This run uses the ASAP7 PDK with modified .lib files. The gates' delay, capacitance and power values were changed, so the results differ from those of the original ASAP7. The other PDK files (.lef, .gds, wire RC) are unchanged.

==> src/rtl/cam_mode_sequencer.sv <==
// Sequences configuration writes and inference queries onto the CAM core command port,
// tracking outstanding queries and flagging out-of-order programming.
module cam_mode_sequencer #(
   parameter int unsigned NUM_CLAUSES  = 256,
   parameter int unsigned NUM_VARS     = 32,
   parameter int unsigned MAX_INFLIGHT = 4
) (
   input  logic                              clk,
   input  logic                              rst,
   input  logic                              cfg_valid,
   output logic                              cfg_ready,
   input  logic [1:0]                        cfg_kind,
   input  logic [$clog2(NUM_CLAUSES)-1:0]    cfg_clause,
   input  logic [$clog2(NUM_VARS)-1:0]       cfg_variable,
   input  logic                              q_valid,
   output logic                              q_ready,
   output logic [2:0]                        mode,
   output logic [$clog2(NUM_CLAUSES)-1:0]    clause,
   output logic [$clog2(NUM_VARS)-1:0]       variable,
   output logic                              threshold_kind,
   input  logic                              core_s_axis_ready,
   input  logic                              ml_valid,
   input  logic                              ml_ready,
   output logic                              order_err,
   output logic [$clog2(MAX_INFLIGHT+1)-1:0] inflight
);

   localparam int unsigned CW = $clog2(NUM_CLAUSES);
   localparam int unsigned VW = $clog2(NUM_VARS);
   localparam int unsigned IW = $clog2(MAX_INFLIGHT + 1);
   localparam logic [IW-1:0] MAX_CNT = IW'(MAX_INFLIGHT);

   typedef enum logic [1:0] {
      S_IDLE,
      S_CFG,
      S_INFER,
      S_DRAIN
   } state_t;

   typedef enum logic [2:0] {
      M_IDLE         = 3'd0,
      M_INFER        = 3'd1,
      M_WRITE_THRESH = 3'd2,
      M_SET_DONTCARE = 3'd3
   } mode_t;

   state_t          state_q, state_d;
   mode_t           mode_q, mode_d;
   logic [CW-1:0]   clause_q, clause_d;
   logic [VW-1:0]   variable_q, variable_d;
   logic            tk_q, tk_d;
   logic [IW-1:0]   inflight_q, inflight_d;
   logic            err_q, err_d;
   logic            dc_seen_q, dc_seen_d;
   logic            infer_seen_q, infer_seen_d;

   logic            cfg_acc, q_acc, retire, dc_eff;

   always_comb begin
      state_d      = state_q;
      mode_d       = M_IDLE;
      clause_d     = clause_q;
      variable_d   = variable_q;
      tk_d         = tk_q;
      inflight_d   = inflight_q;
      err_d        = err_q;
      dc_seen_d    = dc_seen_q;
      infer_seen_d = infer_seen_q;

      cfg_ready = !rst && (state_q == S_IDLE || state_q == S_CFG) &&
                  (inflight_q == '0) && core_s_axis_ready;
      q_ready   = !rst && (state_q == S_IDLE || state_q == S_INFER) && !cfg_valid &&
                  (inflight_q < MAX_CNT) && core_s_axis_ready;

      cfg_acc = cfg_valid && cfg_ready;
      q_acc   = q_valid && q_ready;
      retire  = ml_valid && ml_ready;
      // A cfg beat after any inference opens a new epoch, forgetting earlier don't-cares
      dc_eff  = dc_seen_q && !infer_seen_q;

      if (cfg_acc) begin
         infer_seen_d = 1'b0;
         dc_seen_d    = dc_eff;
         case (cfg_kind)
            2'd0, 2'd1: begin
               if (dc_eff) begin
                  err_d = 1'b1;
               end else begin
                  mode_d   = M_WRITE_THRESH;
                  tk_d     = cfg_kind[0];
                  clause_d = cfg_clause;
               end
            end
            2'd2: begin
               mode_d     = M_SET_DONTCARE;
               clause_d   = cfg_clause;
               variable_d = cfg_variable;
               dc_seen_d  = 1'b1;
            end
            default: err_d = 1'b1;
         endcase
      end else if (q_acc) begin
         mode_d       = M_INFER;
         infer_seen_d = 1'b1;
      end

      if (q_acc && !retire) begin
         inflight_d = inflight_q + IW'(1);
      end else if (retire && !q_acc) begin
         if (inflight_q == '0) begin
            err_d = 1'b1;
         end else begin
            inflight_d = inflight_q - IW'(1);
         end
      end

      case (state_q)
         S_IDLE: begin
            if (cfg_acc) begin
               state_d = S_CFG;
            end else if (q_acc) begin
               state_d = S_INFER;
            end
         end
         S_CFG: begin
            if (!cfg_acc) begin
               state_d = S_IDLE;
            end
         end
         S_INFER: begin
            if (cfg_valid) begin
               state_d = S_DRAIN;
            end else if (inflight_d == '0 && !q_valid) begin
               state_d = S_IDLE;
            end
         end
         S_DRAIN: begin
            if (inflight_q == '0) begin
               state_d = S_IDLE;
            end
         end
         default: state_d = S_IDLE;
      endcase
   end

   always_ff @(posedge clk) begin
      if (rst) begin
         state_q      <= S_IDLE;
         mode_q       <= M_IDLE;
         clause_q     <= '0;
         variable_q   <= '0;
         tk_q         <= 1'b0;
         inflight_q   <= '0;
         err_q        <= 1'b0;
         dc_seen_q    <= 1'b0;
         infer_seen_q <= 1'b0;
      end else begin
         state_q      <= state_d;
         mode_q       <= mode_d;
         clause_q     <= clause_d;
         variable_q   <= variable_d;
         tk_q         <= tk_d;
         inflight_q   <= inflight_d;
         err_q        <= err_d;
         dc_seen_q    <= dc_seen_d;
         infer_seen_q <= infer_seen_d;
      end
   end

   assign mode           = mode_q;
   assign clause         = clause_q;
   assign variable       = variable_q;
   assign threshold_kind = tk_q;
   assign order_err      = err_q;
   assign inflight       = inflight_q;

endmodule

==> config.mk <==
export PLATFORM = asap7
export DESIGN_NAME = cam_mode_sequencer
export DESIGN_NICKNAME = d
export VERILOG_FILES = /design/src/rtl/cam_mode_sequencer.sv
export SDC_FILE = /design/constraint.sdc
export NUM_CORES = 1
export LEC_CHECK = 0
export BUFFER_PORTS_ARGS = -buffer_cell BUFx3_ASAP7_75t_R
export CORE_UTILIZATION = 55
export CORNER = TC
export DETAILED_ROUTE_END_ITERATION = 10
export PLACE_DENSITY = 0.91
export SYNTH_ARGS = -nofsm -noshare
export SYNTH_HDL_FRONTEND = slang
export SYNTH_SLANG_ARGS = --single-unit
export TC_NLDM_LIB_FILES = /design/modified/asap7sc7p5t_AO_RVT_TT_nldm_211120.lib /design/modified/asap7sc7p5t_INVBUF_RVT_TT_nldm_220122.lib /design/modified/asap7sc7p5t_OA_RVT_TT_nldm_211120.lib /design/modified/asap7sc7p5t_SIMPLE_RVT_TT_nldm_211120.lib /design/modified/asap7sc7p5t_SEQ_RVT_TT_nldm_220123.lib
==> constraint.sdc <==
# times in ps, capacitances in fF
create_clock -name clk -period 1270 [get_ports clk]
set_input_delay 254 -clock clk [delete_from_list [all_inputs] [get_ports clk]]
set_output_delay 254 -clock clk [all_outputs]
set_load 5 [all_outputs]
==> asap7_excerpts/config.mk <==
# Excerpt of asap7/config.mk
# A value set with ?= is a default, which the design's own settings replace.
export DONT_USE_CELLS          = *x1p*_ASAP7* *xp*_ASAP7*
export DONT_USE_CELLS          += SDF* ICG*
export PLACE_DENSITY ?= 0.60
export MIN_ROUTING_LAYER       ?= M2
export MIN_CLK_ROUTING_LAYER   ?= M4
export MAX_ROUTING_LAYER       ?= M7
==> asap7_excerpts/tech.lef <==
# Excerpt of asap7/lef/asap7_tech_1x_201209.lef
LAYER M2
  TYPE ROUTING ;
  DIRECTION HORIZONTAL ;
  WIDTH 0.018 ;
  PITCH 0.045 0.036 ;
END M2
LAYER M3
  TYPE ROUTING ;
  DIRECTION VERTICAL ;
  PITCH 0.036 ;
  WIDTH 0.018 ;
END M3
LAYER M4
  TYPE ROUTING ;
  DIRECTION HORIZONTAL ;
  PITCH 0.048 ;
  WIDTH 0.024 ;
END M4
LAYER M5
  TYPE ROUTING ;
  DIRECTION VERTICAL ;
  PITCH 0.048 ;
  WIDTH 0.024 ;
END M5
LAYER M6
  TYPE ROUTING ;
  DIRECTION HORIZONTAL ;
  PITCH 0.064 ;
  WIDTH 0.032 ;
END M6
LAYER M7
  TYPE ROUTING ;
  DIRECTION VERTICAL ;
  PITCH 0.064 ;
  WIDTH 0.032 ;
  TYPE ROUTING ;
  DIRECTION VERTICAL ;
END M7
# Excerpt of asap7/lef/asap7sc7p5t_28_R_1x_220121a.lef
SITE asap7sc7p5t
  CLASS CORE ;
  SIZE 0.054 BY 0.270 ;
END asap7sc7p5t
==> asap7_excerpts/setRC.tcl <==
# Excerpt of asap7/setRC.tcl
# Resistance in kohm and capacitance in fF, per um of wire. Final timing uses extracted values instead.
set_layer_rc -layer M2 -resistance 4.62311E-02 -capacitance 1.84542E-01
set_layer_rc -layer M3 -resistance 3.63251E-02 -capacitance 1.53955E-01
set_layer_rc -layer M4 -resistance 2.03083E-02 -capacitance 1.89434E-01
set_layer_rc -layer M5 -resistance 1.93005E-02 -capacitance 1.71593E-01
set_layer_rc -layer M6 -resistance 1.18619E-02 -capacitance 1.76146E-01
set_layer_rc -layer M7 -resistance 1.25311E-02 -capacitance 1.47030E-01
set_wire_rc -signal -resistance 3.23151E-02 -capacitance 1.73323E-01
set_wire_rc -clock -resistance 5.13971E-02 -capacitance 1.44549E-01
==> asap7_excerpts/modified/cells.lib <==
/* Modified .lib (not the original ASAP7 values) */
/* Excerpt of the modified library that the flow read. Cells: for some kinds of gate, the type with
   the most total area after synthesis of run 1. It also covers part of the worst setup path after
   layout of run 1. Delay tables are given for some arcs of that path, cut to the rows and columns
   near its slews and loads. The other tables are samples, cut to their first index points. Units
   and nominal conditions, the same in each file, are given once. Other cells, attributes and tables
   are omitted. */
/* /design/modified/asap7sc7p5t_AO_RVT_TT_nldm_211120.lib (modified) */
library (asap7sc7p5t_AO_RVT_TT_nldm_211120) {
  delay_model : table_lookup;
  capacitive_load_unit (1,ff);
  leakage_power_unit : "1pW";
  time_unit : "1ps";
  voltage_unit : "1V";
  nom_voltage : 0.7;
  lu_table_template (delay_template_7x7_x1) {
    variable_1 : input_net_transition;
    variable_2 : total_output_net_capacitance;
  }
  cell (AOI21x1_ASAP7_75t_R) {
    area : 0.11664;
    leakage_power () {
      value : 142.194;
    }
    pin (Y) {
      direction : output;
      function : "(!A1 * !B) + (!A2 * !B)";
      max_capacitance : 23.04;
      timing () {
        related_pin : "A1";
        timing_sense : negative_unate;
        timing_type : combinational;
        cell_rise (delay_template_7x7_x1) {
          index_1 ("5, 10, 20");
          index_2 ("0.36, 0.72, 1.44");
          values ( \
            "8.63519, 10.2501, 13.3531", \
            "9.95327, 11.5528, 14.6744", \
            "11.9199, 13.8455, 17.3144" \
          );
        }
      }
    }
    pin (A1) {
      direction : input;
      capacitance : 1.3684;
    }
    pin (A2) {
      direction : input;
      capacitance : 1.18485;
    }
    pin (B) {
      direction : input;
      capacitance : 1.39528;
    }
  }
}
/* /design/modified/asap7sc7p5t_INVBUF_RVT_TT_nldm_220122.lib (modified) */
library (asap7sc7p5t_INVBUF_RVT_TT_nldm_211120) {
  lu_table_template (delay_template_7x7_x1) {
    variable_1 : input_net_transition;
    variable_2 : total_output_net_capacitance;
  }
  power_lut_template (power_template_7x7_x1) {
    variable_1 : input_transition_time;
    variable_2 : total_output_net_capacitance;
  }
  cell (BUFx3_ASAP7_75t_R) {
    area : 0.08748;
    pin (Y) {
      direction : output;
      function : "A";
      max_capacitance : 92.16;
      timing () {
        related_pin : "A";
        timing_sense : positive_unate;
        timing_type : combinational;
        cell_rise (delay_template_7x7_x1) {
          index_1 ("5, 10, 20, 40");
          index_2 ("1.44, 2.88, 5.76");
          values ( \
            "22.0837, 25.5499, 31.6286", \
            "24.6355, 28.0845, 34.1594", \
            "29.375, 32.7897, 38.8238", \
            "36.903, 40.4194, 46.5545" \
          );
        }
        cell_fall (delay_template_7x7_x1) {
          index_1 ("5, 10");
          index_2 ("5.76, 11.52");
          values ( \
            "32.5806, 42.1566", \
            "35.026, 44.6345" \
          );
        }
      }
    }
    pin (A) {
      direction : input;
      capacitance : 0.730324;
    }
  }
  cell (BUFx6f_ASAP7_75t_R) {
    area : 0.1458;
    leakage_power () {
      value : 290.583;
    }
    pin (Y) {
      direction : output;
      function : "A";
      max_capacitance : 184.32;
    }
    pin (A) {
      direction : input;
      capacitance : 1.39533;
    }
  }
  cell (INVx1_ASAP7_75t_R) {
    area : 0.04374;
    leakage_power () {
      value : 49.624;
    }
    pin (Y) {
      direction : output;
      function : "!A";
      max_capacitance : 46.08;
      timing () {
        related_pin : "A";
        timing_sense : negative_unate;
        timing_type : combinational;
        cell_rise (delay_template_7x7_x1) {
          index_1 ("20, 40");
          index_2 ("5.76, 11.52, 23.04, 46.08");
          values ( \
            "31.4838, 53.3905, 97.4908, 185.416", \
            "38.763, 60.6376, 104.564, 192.827" \
          );
        }
      }
      internal_power () {
        related_pin : "A";
        rise_power (power_template_7x7_x1) {
          index_1 ("5, 10");
          index_2 ("0.72, 1.44, 2.88");
          values ( \
            "0.117929, 0.121014, 0.123099", \
            "0.11275, 0.115661, 0.116552" \
          );
        }
      }
    }
    pin (A) {
      direction : input;
      capacitance : 0.694319;
    }
  }
}
/* /design/modified/asap7sc7p5t_OA_RVT_TT_nldm_211120.lib (modified) */
library (asap7sc7p5t_OA_RVT_TT_nldm_211120) {
  lu_table_template (delay_template_7x7_x1) {
    variable_1 : input_net_transition;
    variable_2 : total_output_net_capacitance;
  }
  power_lut_template (power_template_7x7_x1) {
    variable_1 : input_transition_time;
    variable_2 : total_output_net_capacitance;
  }
  cell (OA211x2_ASAP7_75t_R) {
    area : 0.11664;
    leakage_power () {
      value : 126.757;
    }
    pin (Y) {
      direction : output;
      function : "(A1 * B * C) + (A2 * B * C)";
      max_capacitance : 92.16;
      timing () {
        related_pin : "A1";
        timing_sense : positive_unate;
        timing_type : combinational;
        cell_rise (delay_template_7x7_x1) {
          index_1 ("5, 10, 20");
          index_2 ("1.44, 2.88");
          values ( \
            "29.6961, 34.4221", \
            "31.2866, 36.0185", \
            "34.7804, 39.4952" \
          );
        }
      }
      internal_power () {
        related_pin : "C";
        when : "(!A1 * A2 * B)";
        rise_power (power_template_7x7_x1) {
          index_1 ("5, 10");
          index_2 ("1.44, 2.88");
          values ( \
            "0.295571, 0.305279", \
            "0.292475, 0.302402" \
          );
        }
      }
    }
    pin (A1) {
      direction : input;
      capacitance : 0.47833;
    }
    pin (A2) {
      direction : input;
      capacitance : 0.50657;
    }
    pin (B) {
      direction : input;
      capacitance : 0.385936;
    }
    pin (C) {
      direction : input;
      capacitance : 0.396365;
    }
  }
}
/* /design/modified/asap7sc7p5t_SIMPLE_RVT_TT_nldm_211120.lib (modified) */
library (asap7sc7p5t_SIMPLE_RVT_TT_nldm_211120) {
  lu_table_template (delay_template_7x7_x1) {
    variable_1 : input_net_transition;
    variable_2 : total_output_net_capacitance;
  }
  cell (AND2x2_ASAP7_75t_R) {
    area : 0.08748;
    pin (Y) {
      direction : output;
      function : "(A * B)";
      max_capacitance : 92.16;
      timing () {
        related_pin : "B";
        timing_sense : positive_unate;
        timing_type : combinational;
        cell_rise (delay_template_7x7_x1) {
          index_1 ("40, 80, 160, 320");
          index_2 ("1.44, 2.88");
          values ( \
            "30.9367, 34.823", \
            "38.0808, 42.0094", \
            "47.4728, 51.6175", \
            "58.8588, 63.5812" \
          );
        }
      }
    }
    pin (A) {
      direction : input;
      capacitance : 0.507492;
    }
    pin (B) {
      direction : input;
      capacitance : 0.552638;
    }
  }
  cell (AND3x1_ASAP7_75t_R) {
    area : 0.08748;
    leakage_power () {
      value : 146.102;
    }
    pin (Y) {
      direction : output;
      function : "(A * B * C)";
      max_capacitance : 46.08;
    }
    pin (A) {
      direction : input;
      capacitance : 0.619243;
    }
    pin (B) {
      direction : input;
      capacitance : 0.580666;
    }
    pin (C) {
      direction : input;
      capacitance : 0.579904;
    }
  }
  cell (AND4x1_ASAP7_75t_R) {
    area : 0.10206;
    pin (Y) {
      direction : output;
      function : "(A * B * C * D)";
      max_capacitance : 46.08;
      timing () {
        related_pin : "D";
        timing_sense : positive_unate;
        timing_type : combinational;
        cell_rise (delay_template_7x7_x1) {
          index_1 ("5, 10, 20");
          index_2 ("0.72, 1.44");
          values ( \
            "31.3639, 35.7739", \
            "32.3267, 36.7363", \
            "33.9787, 38.3811" \
          );
        }
      }
    }
    pin (A) {
      direction : input;
      capacitance : 0.624351;
    }
    pin (B) {
      direction : input;
      capacitance : 0.580147;
    }
    pin (C) {
      direction : input;
      capacitance : 0.576769;
    }
    pin (D) {
      direction : input;
      capacitance : 0.596168;
    }
  }
  cell (NAND2x1_ASAP7_75t_R) {
    area : 0.08748;
    leakage_power () {
      value : 90.3231;
    }
    pin (Y) {
      direction : output;
      function : "(!A) + (!B)";
      max_capacitance : 46.08;
      timing () {
        related_pin : "A";
        timing_sense : negative_unate;
        timing_type : combinational;
        cell_rise (delay_template_7x7_x1) {
          index_1 ("5, 10, 20");
          index_2 ("0.72, 1.44, 2.88");
          values ( \
            "14.4242, 18.5444, 26.5807", \
            "16.8086, 21.0641, 29.0735", \
            "21.8935, 26.0688, 34.1775" \
          );
        }
      }
    }
    pin (A) {
      direction : input;
      capacitance : 1.18822;
    }
    pin (B) {
      direction : input;
      capacitance : 1.1884;
    }
  }
  cell (NOR2x1_ASAP7_75t_R) {
    area : 0.08748;
    leakage_power () {
      value : 99.296;
    }
    pin (Y) {
      direction : output;
      function : "(!A * !B)";
      max_capacitance : 46.08;
      timing () {
        related_pin : "A";
        timing_sense : negative_unate;
        timing_type : combinational;
        cell_rise (delay_template_7x7_x1) {
          index_1 ("5, 10");
          index_2 ("0.72, 1.44");
          values ( \
            "14.7189, 19.1684", \
            "17.1035, 21.5881" \
          );
        }
      }
    }
    pin (A) {
      direction : input;
      capacitance : 1.04141;
    }
    pin (B) {
      direction : input;
      capacitance : 1.05787;
    }
  }
  cell (OR2x2_ASAP7_75t_R) {
    area : 0.08748;
    leakage_power () {
      value : 153.19;
    }
    pin (Y) {
      direction : output;
      function : "(A) + (B)";
      max_capacitance : 92.16;
      timing () {
        related_pin : "A";
        timing_sense : positive_unate;
        timing_type : combinational;
        cell_rise (delay_template_7x7_x1) {
          index_1 ("5, 10");
          index_2 ("1.44, 2.88, 5.76");
          values ( \
            "26.7268, 31.6003, 40.3183", \
            "29.2752, 34.1717, 42.8937" \
          );
        }
      }
    }
    pin (A) {
      direction : input;
      capacitance : 0.521919;
    }
    pin (B) {
      direction : input;
      capacitance : 0.536387;
    }
  }
  cell (TIELOx1_ASAP7_75t_R) {
    area : 0.04374;
    leakage_power () {
      value : 2.11916;
    }
    pin (L) {
      direction : output;
      function : "0";
    }
  }
}
/* /design/modified/asap7sc7p5t_SEQ_RVT_TT_nldm_220123.lib (modified) */
library (asap7sc7p5t_SEQ_RVT_TT_nldm_220123) {
  lu_table_template (delay_template_7x7) {
    variable_1 : input_net_transition;
    variable_2 : total_output_net_capacitance;
  }
  power_lut_template (passive_power_template_7x1) {
    variable_1 : input_transition_time;
  }
  cell (DFFHQNx1_ASAP7_75t_R) {
    area : 0.2916;
    leakage_power () {
      value : 179.195;
    }
    pin (QN) {
      direction : output;
      function : "IQN";
      max_capacitance : 46.08;
      timing () {
        related_pin : "CLK";
        timing_sense : non_unate;
        timing_type : rising_edge;
        cell_rise (delay_template_7x7) {
          index_1 ("5, 10, 20");
          index_2 ("0.72, 1.44, 2.88");
          values ( \
            "75.9547, 83.8488, 96.7057", \
            "78.7503, 86.6533, 99.513", \
            "84.0288, 91.934, 104.792" \
          );
        }
      }
    }
    pin (CLK) {
      direction : input;
      capacitance : 0.455747;
      internal_power () {
        when : "(!D * !QN)";
        fall_power (passive_power_template_7x1) {
          index_1 ("5, 10, 20");
          values ( \
            "0.958308, 0.952576, 0.942725" \
          );
        }
      }
    }
    pin (D) {
      direction : input;
      capacitance : 0.536469;
    }
    ff (IQN,IQNN) {
      clocked_on : "CLK";
      next_state : "!D";
    }
  }
}
Results with the modified .lib:
# After elaboration in Yosys (flattened, before gate mapping)
# Cells that the tools add are included.
# classes
addsub	2
n_lt_le_gt_ge	1
n_eq_ne	10
mux	23
bitwise	1
reduce_logical	33
# ops
operator	count
case mux 8 bit (2 select lines)	1
logical AND 1 bit	14
two-way mux 2 bit	7
two-way mux 3 bit	4
two-way mux 8 bit	1
case mux 2 bit (4 select lines)	1
two-way mux 1 bit	7
== test 2 bit, second input constant	3
logical NOT 1 bit	6
logical NOT 3 bit	2
inequality test 2 bit, second input constant	3
AND reduction 3 bit	2
== test 2 x 1 -> 1 bit, second input constant	2
logical NOT 2 bit	2
case mux 2 bit (2 select lines)	1
AND reduction 4 bit	1
OR reduction 2 bit	2
adder 3 x 1 -> 3 bit, second input constant	1
< comparator 3 bit, second input constant	1
inequality test 3 x 2 -> 1 bit, second input constant	1
inequality test 3 bit, second input constant	1
subtractor 3 x 1 -> 3 bit, second input constant	1
logical OR 1 bit	2
case mux 1 bit (2 select lines)	1
3 further kinds	3
# word_totals
reg_bits	25
inputBits	22
output_inout_bits	23
word_cells	79

# Logic depth before layout (Yosys ltp)
# Gate-level depths: netlist of run 1.
# depth
depth_word	16
mapped_depth	7
depth_no_buf	5

# Worst setup path before layout of run 1
# Ideal clock, no wire load.
# synth_timing
path_type	input port to output port
startpoint	in rst
endpoint	out q_ready
arrival_ps	404.8
required_ps	1016.0
setup_slack_ps	611.2
stages	4
path_buffers	1
path_cell_list	BUFx2 -> INVx1 -> AND2x2 -> AND4x1
# synth_between
elab_chain_len	5
# synth_rtl
element	line	text
from (decl)	9	input logic rst,
logical NOT 1 bit	72	q_ready = !rst && (state_q == S_IDLE || state_q == S_INFER) && !cfg_valid &&
logical AND 1 bit (3 in a row)	72	
logical AND 1 bit	73	(inflight_q < MAX_CNT) && core_s_axis_ready;
to (decl)	16	output logic q_ready,
# No other way between the ends.

# Worst setup path in the final report of run 1
# Same ends and word-level chain as after synthesis.

# Cells and area after synthesis of run 1, for the excerpt's cell types
# synth_cell_usage
cell_type	count	area_um2
DFFHQNx1	24	6.998
OA211x2	16	1.866
INVx1	28	1.225
NAND2x1	11	0.962
AOI21x1	6	0.700
OR2x2	8	0.700
AND3x1	6	0.525
BUFx6f	3	0.437
AND4x1	4	0.408
AND2x2	3	0.262
NOR2x1	2	0.175
BUFx3	1	0.087
TIELOx1	1	0.044
types not in the excerpt (16)	32	3.645
all cells	145	18.035

# Worst setup path after layout of run 1, arc by arc
# Extracted parasitics: loads include the wires, and delays are computed at the effective capacitance, not at the whole load.
# layout_path_start
path_type	input port to output port
port_arrival_ps	254.0
# layout_arcs
cell_type	arc	edge_in_out	wire_delay_in_ps	input_transition_ps	fanout	load_cap_fF	arc_delay_ps	t_out_ps
BUFx3	A->Y	fall->fall	0.0	0.1	7	7.00	31.8	285.8
INVx1	A->Y	fall->rise	0.7	30.6	23	13.78	64.9	351.5
AND2x2	B->Y	rise->rise	1.6	126.3	3	2.11	45.4	398.4
AND4x1	D->Y	rise->rise	0.2	18.8	1	0.92	34.9	433.5
BUFx3	A->Y	rise->rise	0.1	19.8	1	5.32	37.5	471.2
# layout_capture
arrival_ps	471.8
required_ps	1016.0
setup_slack_ps	544.2

Results with the modified .lib:
==> impl_metrics.xml, run 1 <==
<?xml version="1.0" encoding="UTF-8"?>
<metrics>
  <group name="sta">
    <metric name="final.period_utilization" unit="%">57.2</metric>
    <metric name="timing.final.setup_violations" unit="">0</metric>
    <metric name="final.setup_skew" unit="ps">6.24</metric>
    <metric name="achievable-frequency" unit="MHz">1380</metric>
    <metric name="tns" unit="ps">0</metric>
    <metric name="grt_setup_unrepaired" unit="">false</metric>
    <metric name="minimum_period_implied_by_the_final_worst_setup_slack" unit="ps">726</metric>
    <metric name="number_of_hold_slack_violations_in_the_final_timing_report" unit="">0</metric>
    <metric name="maxSlewViolCount" unit="">0</metric>
    <metric name="relSlewSlack" unit="%">34.3</metric>
    <metric name="worst_pin_slew" unit="ps">210</metric>
  </group>
  <group name="place">
    <metric name="dp.cells" unit="">219</metric>
    <metric name="buffer_ports.inserted" unit="">43</metric>
    <metric name="detailedPlacementHpwl" unit="um">263</metric>
    <metric name="place.gp.congestion" unit="">0.488</metric>
  </group>
  <group name="critical_path">
    <metric name="worstPathRequired" unit="ps">1016</metric>
    <metric name="timing.critical_path.fanout_max" unit="">23</metric>
    <metric name="critPathLaunchType" unit="">input pin</metric>
    <metric name="setup.worst_path.class" unit="">in -&gt; out</metric>
    <metric name="cp.arrival" unit="ps">472</metric>
    <metric name="worstPathCellList" unit="">BUFx3 &gt; INVx1 &gt; AND2x2 &gt; AND4x1 &gt; BUFx3</metric>
    <metric name="critical-path-top-cell-by-count" unit="">BUFx3</metric>
    <metric name="timing.critical_path.slowest_cell_delay" unit="ps">65</metric>
    <metric name="worst_case_register_to_register_setup_slack" unit="ps">784</metric>
    <metric name="worst_setup_path_end_kind" unit="">output port</metric>
    <metric name="worst_r2r_path_depth" unit="">5</metric>
    <metric name="critical_path.slowest_cell" unit="">INVx1</metric>
  </group>
  <group name="clocking">
    <metric name="cts-root-to-sink-buffers" unit="">2</metric>
    <metric name="numClockSinks" unit="">24</metric>
    <metric name="clk_pin_slew_worst_paths" unit="ps">58</metric>
    <metric name="htree_num_levels" unit="">1</metric>
    <metric name="postCtsResizedCells" unit="">0</metric>
    <metric name="tritoncts" unit="">built</metric>
    <metric name="buffers_inserted_during_post_cts_setup_optimization" unit="">0</metric>
    <metric name="cts_inserted_buffers" unit="">3</metric>
    <metric name="clock_root_cell" unit="">BUFx2</metric>
    <metric name="worstSkewPairLatency" unit="ps">74</metric>
    <metric name="post_cts_hold_fix_bufs" unit="">0</metric>
  </group>
  <group name="cells_and_area">
    <metric name="drive_gt1_share" unit="%">45.9</metric>
    <metric name="design.final.nets" unit="">206</metric>
    <metric name="most_common_cell_after_layout_fill_and_taps_aside" unit="">BUFx3</metric>
    <metric name="final_cell_mix" unit="">BUFx3 (43), INVx1 (28), DFFHQNx1 (24)</metric>
    <metric name="antennaDiodeCount" unit="">0</metric>
    <metric name="area_growth" unit="%">24.0</metric>
    <metric name="instances_no_fill" unit="">223</metric>
  </group>
  <group name="synth">
    <metric name="synth.net_count" unit="">167</metric>
    <metric name="yosys_warnings" unit="">1</metric>
    <metric name="synth.yosys.seq_area_share" unit="%">38.8</metric>
    <metric name="post_synth_num_cell_types" unit="">29</metric>
    <metric name="syn-instance-count" unit="">145</metric>
    <metric name="synthesis.area" unit="um2">18.0</metric>
    <metric name="syn_avg_cell_area" unit="um2">0.124</metric>
    <metric name="ys_ff_latch" unit="">24</metric>
  </group>
  <group name="floorplanning">
    <metric name="num_rows" unit="">20</metric>
    <metric name="num_ports" unit="">45</metric>
    <metric name="fp.dieW" unit="um">7.73</metric>
    <metric name="floorplan.initialDensity" unit="%">58.9</metric>
    <metric name="dieHeight" unit="um">7.73</metric>
    <metric name="core_region_area" unit="um2">30.6</metric>
    <metric name="design.die.area" unit="um2">59.7</metric>
  </group>
  <group name="route">
    <metric name="route.m4.wl" unit="um">34</metric>
    <metric name="overall_via_count_from_detail_route" unit="">1365</metric>
    <metric name="detailedRoute.firstPassIterationCount" unit="">2</metric>
    <metric name="wire_per_inst" unit="um">1.48</metric>
    <metric name="antenna_viol_nets_final" unit="">0</metric>
    <metric name="final_routed_wirelength_across_all_metal_layers" unit="um">329</metric>
    <metric name="m3RoutedLength" unit="um">159</metric>
    <metric name="m2Wirelength" unit="um">114</metric>
    <metric name="drtIter0Drc" unit="">49</metric>
    <metric name="remaining_drcs" unit="">0</metric>
    <metric name="highest_signal_layer" unit="">M5</metric>
    <metric name="viasPerCell" unit="">6.12</metric>
  </group>
  <group name="status">
    <metric name="status" unit="">completed</metric>
  </group>
  <group name="power">
    <metric name="power-per-cell-area" unit="mW/mm2">2790</metric>
    <metric name="vdd.ir_drop.worst" unit="mV">2.02</metric>
    <metric name="static-leakage-power" unit="nW">19.1</metric>
  </group>
  <group name="hold_path">
    <metric name="hold-path-cell-count" unit="">1</metric>
    <metric name="worst_hold_path_type" unit="">reg -&gt; reg</metric>
  </group>
  <group name="global_routing">
    <metric name="overflow" unit="">0</metric>
    <metric name="global_route_wire_length_before_repair" unit="um">552</metric>
    <metric name="grtUsageTotal" unit="%">7.04</metric>
    <metric name="grt_pass1_vias" unit="">1328</metric>
    <metric name="maximum_number_of_pins_on_one_net_before_global_route_repair" unit="">24</metric>
  </group>
  <group name="job">
    <metric name="max_cap_viol_count" unit="">0</metric>
  </group>
</metrics>
-- final cells by class --
type / count / area (um2)
Tie cell: 1 / 0.0437
Clock inverter: 1 / 0.0729
Fill cell: 147 / 8.25
Clock buffer: 3 / 0.219
Inverter: 29 / 1.28
Tap cell: 40 / 1.17
Timing Repair Buffer: 43 / 3.76
Multi-Input combinational cell: 82 / 8.82
Sequential cell: 24 / 7.00
-- worst paths after layout --
path / from / to
worst max-delay path: rst / q_ready
worst min-delay path: infer_seen_q / infer_seen_q
worst max register to register: inflight[0] / variable[2]
worst min register to register: infer_seen_q / infer_seen_q
-- flip-flops by register name (all words and copies together), names as in the netlist --
register and count:
inflight 3, dc_seen_q 1, state_q 2, mode 2
order_err 1, variable 5, infer_seen_q 1, threshold_kind 1
clause 8
-- critical path, delay by kind of cell --
| kind | cells | cell delay, ps |
|---|---|---|
| buffers and inverters | 3 | 134 |
| and+or+nand+nor | 2 | 80 |
-- synth_stat cells, drive strengths merged --
cell    number  area, um2
AND4         4      0.408
AND2         3      0.262
OAI21        1      0.117
OR4          3      0.321
OR5          2      0.233
BUF          9      0.889
TIELO        1     0.0437
NAND2       11      0.962
AO21         5      0.437
NAND3        1      0.292
AOI211       1      0.175
OA31         1      0.219
AND5         1      0.292
AO32         1      0.117
INV         29       1.28
AND3         6      0.525
OR3          5      0.452
NOR2         2      0.175
AOI21        6      0.700
OA21         4      0.408
OA211       16       1.87
DFFHQN      24       7.00
OR2          8      0.700
NOR3         1      0.160
-- kinds of logic after synthesis --
group,after synthesis,synth area share [%]
simple gates,47,26.5
compound gates,35,22.4
other cells,1,0.243
flops,24,38.8
buf+inv,38,12.0
-- per-layer routing --
metal	vias up	GRT usage [%]
M6	0	0
M4	29	2.73
M3	96	14.1
M1	560	-
M7	-	0
M5	0	2.65
M2	680	15.0
-- metrics by stage --
stage                     cell area [um2]  utilization [%]  hold slack (ps)  power, mW  setup WS (ps)
after floorplan                      18.0                -             88.8     0.0503            611
after global placement               22.1             72.1             91.1     0.0538            547
after CTS                            22.4             73.0             90.5     0.0626            546
after global routing                 22.4             73.0             93.3     0.0638            537
final                                22.4             73.0             90.6     0.0624            544
after detailed placement             22.1             72.1             91.2     0.0540            546
-- power breakdown --
group          total (mW)  internal (mW)  switching, mW
Clock              0.0101        0.00333        0.00681
Sequential         0.0404         0.0395       0.000951
Combinational      0.0118        0.00655        0.00528
Total              0.0624         0.0494         0.0130
(Power assumes the default switching activity.)
==> run 2: changes to the inputs <==
Settings changed: CORE_UTILIZATION 55 to 51, PLACE_DENSITY 0.91 to 0.86.
Clock period 1270 ps to 680 ps, I/O delays scaled along.
Results with the modified .lib:
==> impl_metrics.xml, run 2 (same netlist as run 1, synthesis figures left out) <==
<?xml version="1.0" encoding="UTF-8"?>
<metrics>
  <group name="floorplanning">
    <metric name="dieHeight" unit="um">7.95</metric>
    <metric name="num_rows" unit="">21</metric>
    <metric name="core_region_area" unit="um2">33.4</metric>
    <metric name="floorplan.initialDensity" unit="%">54.0</metric>
    <metric name="num_ports" unit="">45</metric>
    <metric name="design.die.area" unit="um2">63.1</metric>
    <metric name="fp.dieW" unit="um">7.95</metric>
  </group>
  <group name="clocking">
    <metric name="worstSkewPairLatency" unit="ps">73</metric>
    <metric name="tritoncts" unit="">built</metric>
    <metric name="buffers_inserted_during_post_cts_setup_optimization" unit="">0</metric>
    <metric name="cts-root-to-sink-buffers" unit="">2</metric>
    <metric name="postCtsResizedCells" unit="">0</metric>
    <metric name="clk_pin_slew_worst_paths" unit="ps">56</metric>
    <metric name="htree_num_levels" unit="">1</metric>
    <metric name="post_cts_hold_fix_bufs" unit="">0</metric>
    <metric name="numClockSinks" unit="">24</metric>
    <metric name="cts_inserted_buffers" unit="">3</metric>
    <metric name="clock_root_cell" unit="">BUFx2</metric>
  </group>
  <group name="power">
    <metric name="sequentialPowerShare" unit="%">62.2</metric>
    <metric name="vdd.ir_drop.worst" unit="mV">3.43</metric>
    <metric name="power.share.clock" unit="%">19.6</metric>
    <metric name="power.internal" unit="mW">0.0975</metric>
    <metric name="power.switching_fraction" unit="%">19.7</metric>
    <metric name="comb_power_share" unit="%">18.3</metric>
    <metric name="power-per-cell-area" unit="mW/mm2">5390</metric>
    <metric name="static-leakage-power" unit="nW">19.2</metric>
    <metric name="p_switching" unit="mW">0.0239</metric>
  </group>
  <group name="critical_path">
    <metric name="worst_r2r_path_depth" unit="">5</metric>
    <metric name="worst_case_register_to_register_setup_slack" unit="ps">196</metric>
    <metric name="timing.critical_path.fanout_max" unit="">10</metric>
    <metric name="regToRegEndpoint" unit="">variable[3]</metric>
    <metric name="critical_path.reg2reg.startpoint" unit="">inflight[0]</metric>
    <metric name="setup.worst_path.class" unit="">reg -&gt; out</metric>
    <metric name="worst_setup_path_end_kind" unit="">output port</metric>
    <metric name="worstPathCellList" unit="">AND3x1 &gt; AND3x1 &gt; BUFx3</metric>
    <metric name="worstPathRequired" unit="ps">544</metric>
    <metric name="worstPathBufferInverterCount" unit="">1</metric>
    <metric name="critical_path.slowest_cell" unit="">DFFHQNx1</metric>
    <metric name="timing.critical_path.slowest_cell_delay" unit="ps">190</metric>
    <metric name="critical-path-top-cell-by-count" unit="">AND3x1</metric>
    <metric name="critPathLaunchType" unit="">flop</metric>
    <metric name="cp.arrival" unit="ps">410</metric>
    <metric name="kind_of_cell_with_the_highest_combined_delay_on_the_critical_path" unit="">flip-flops</metric>
    <metric name="worstSetupStartpoint" unit="">inflight[0]</metric>
  </group>
  <group name="sta">
    <metric name="final.setup_skew" unit="ps">5.66</metric>
    <metric name="achievable-frequency" unit="MHz">1830</metric>
    <metric name="grt_setup_unrepaired" unit="">false</metric>
    <metric name="timing.final.setup_violations" unit="">0</metric>
    <metric name="minimum_period_implied_by_the_final_worst_setup_slack" unit="ps">546</metric>
    <metric name="worst_pin_slew" unit="ps">212</metric>
    <metric name="tns" unit="ps">0</metric>
    <metric name="maxSlewViolCount" unit="">0</metric>
    <metric name="final.period_utilization" unit="%">80.3</metric>
    <metric name="number_of_hold_slack_violations_in_the_final_timing_report" unit="">0</metric>
    <metric name="relSlewSlack" unit="%">33.6</metric>
  </group>
  <group name="hold_path">
    <metric name="hold_path_end" unit="">dc_seen_q</metric>
    <metric name="worst_hold_path_type" unit="">in -&gt; reg</metric>
    <metric name="hp-start" unit="">rst</metric>
    <metric name="hold-path-cell-count" unit="">2</metric>
  </group>
  <group name="global_routing">
    <metric name="maximum_number_of_pins_on_one_net_before_global_route_repair" unit="">24</metric>
    <metric name="overflow" unit="">0</metric>
    <metric name="grtUsageTotal" unit="%">6.97</metric>
    <metric name="global_route_wire_length_before_repair" unit="um">554</metric>
    <metric name="grt_pass1_vias" unit="">1353</metric>
  </group>
  <group name="route">
    <metric name="viasPerCell" unit="">6.25</metric>
    <metric name="antenna_viol_nets_final" unit="">0</metric>
    <metric name="remaining_drcs" unit="">0</metric>
    <metric name="wire_per_inst" unit="um">1.53</metric>
    <metric name="drtIter0Drc" unit="">25</metric>
    <metric name="overall_via_count_from_detail_route" unit="">1407</metric>
    <metric name="final_routed_wirelength_across_all_metal_layers" unit="um">344</metric>
    <metric name="detailedRoute.firstPassIterationCount" unit="">2</metric>
  </group>
  <group name="cells_and_area">
    <metric name="area_taken_by_flip_flops_and_latches" unit="um2">7.00</metric>
    <metric name="largest_reg_flops" unit="">8</metric>
    <metric name="most_common_cell_after_layout_fill_and_taps_aside" unit="">BUFx3</metric>
    <metric name="instances_no_fill" unit="">225</metric>
    <metric name="design.final.nets" unit="">206</metric>
    <metric name="drive_gt1_share" unit="%">45.9</metric>
    <metric name="area_growth" unit="%">24.9</metric>
    <metric name="antennaDiodeCount" unit="">0</metric>
    <metric name="final_cell_mix" unit="">BUFx3 (43), INVx1 (28), DFFHQNx1 (24)</metric>
    <metric name="final.fill_count" unit="">180</metric>
    <metric name="multi_input_comb_area" unit="um2">8.82</metric>
  </group>
  <group name="place">
    <metric name="place.gp.congestion" unit="">0.477</metric>
    <metric name="dp.cells" unit="">221</metric>
    <metric name="detailedPlacementHpwl" unit="um">276</metric>
    <metric name="buffer_ports.inserted" unit="">43</metric>
  </group>
  <group name="status">
    <metric name="status" unit="">completed</metric>
  </group>
  <group name="job">
    <metric name="max_cap_viol_count" unit="">0</metric>
  </group>
</metrics>
run 2: changes by cell type in the layout (fill, tap and decap cells not counted), sizes merged:
cell	before	now
INV	30	29
BUF	46	47
run 2: area by class of cell:
cell class	count	area share, %
inverters	29	5.70
flip-flops and latches	24	31.1
tie cells	1	0.194
multi-input cells	82	39.2
clock buffers	4	1.75
well taps	42	5.44
repair buffers	43	16.7
run 2: how the worst max path moves through the flow:
stage,endpoint,slack (ps),depth (start not counted)
2_1_floorplan,variable[0],236,6
3_3_place_gp,q_ready,195,5
3_5_place_dp,q_ready,192,5
4_1_cts,cfg_ready,135,3
5_1_grt,cfg_ready,122,3
6_report,cfg_ready,134,3
run 2: stage by stage:
step                      power (mW)  hold slack, ps  instance area [um2]  util [%]  setup slack (ps)
after floorplan               0.0940            88.8                 18.0         -               236
after global placement         0.101            91.0                 22.1      66.3               195
after detailed placement       0.101            91.1                 22.1      66.3               192
after CTS                      0.122            65.0                 22.5      67.5               135
after global routing           0.124            62.3                 22.5      67.5               122
final                          0.121            67.5                 22.5      67.5               134
run 2: worst reg2reg max path, stage delays in order (launching register included):
cell      delay (ps)
DFFHQNx1         190
NAND3x2           34
OR5x1             85
OR3x2             92
NAND2x1           31
OA211x2           35
run 2: layer usage:
layer / GRT usage (%) / vias up / routed length [um]
M4: 2.19 / 33 / 37
M1: - / 560 / -
M3: 14.1 / 95 / 157
M7: 0 / - / 0
M5: 3.40 / 0 / 31
M2: 14.4 / 719 / 117
M6: 0 / 0 / 0
run 2: power by group through the flow:
stage	clock network, mW	registers [mW]	logic (mW)
finish	0.0238	0.0755	0.0222
global route	0.0253	0.0757	0.0229
CTS	0.0243	0.0755	0.0222
detailed placement	0	0.0787	0.0221
global placement	0	0.0787	0.0219
floorplan	0	0.0779	0.0161
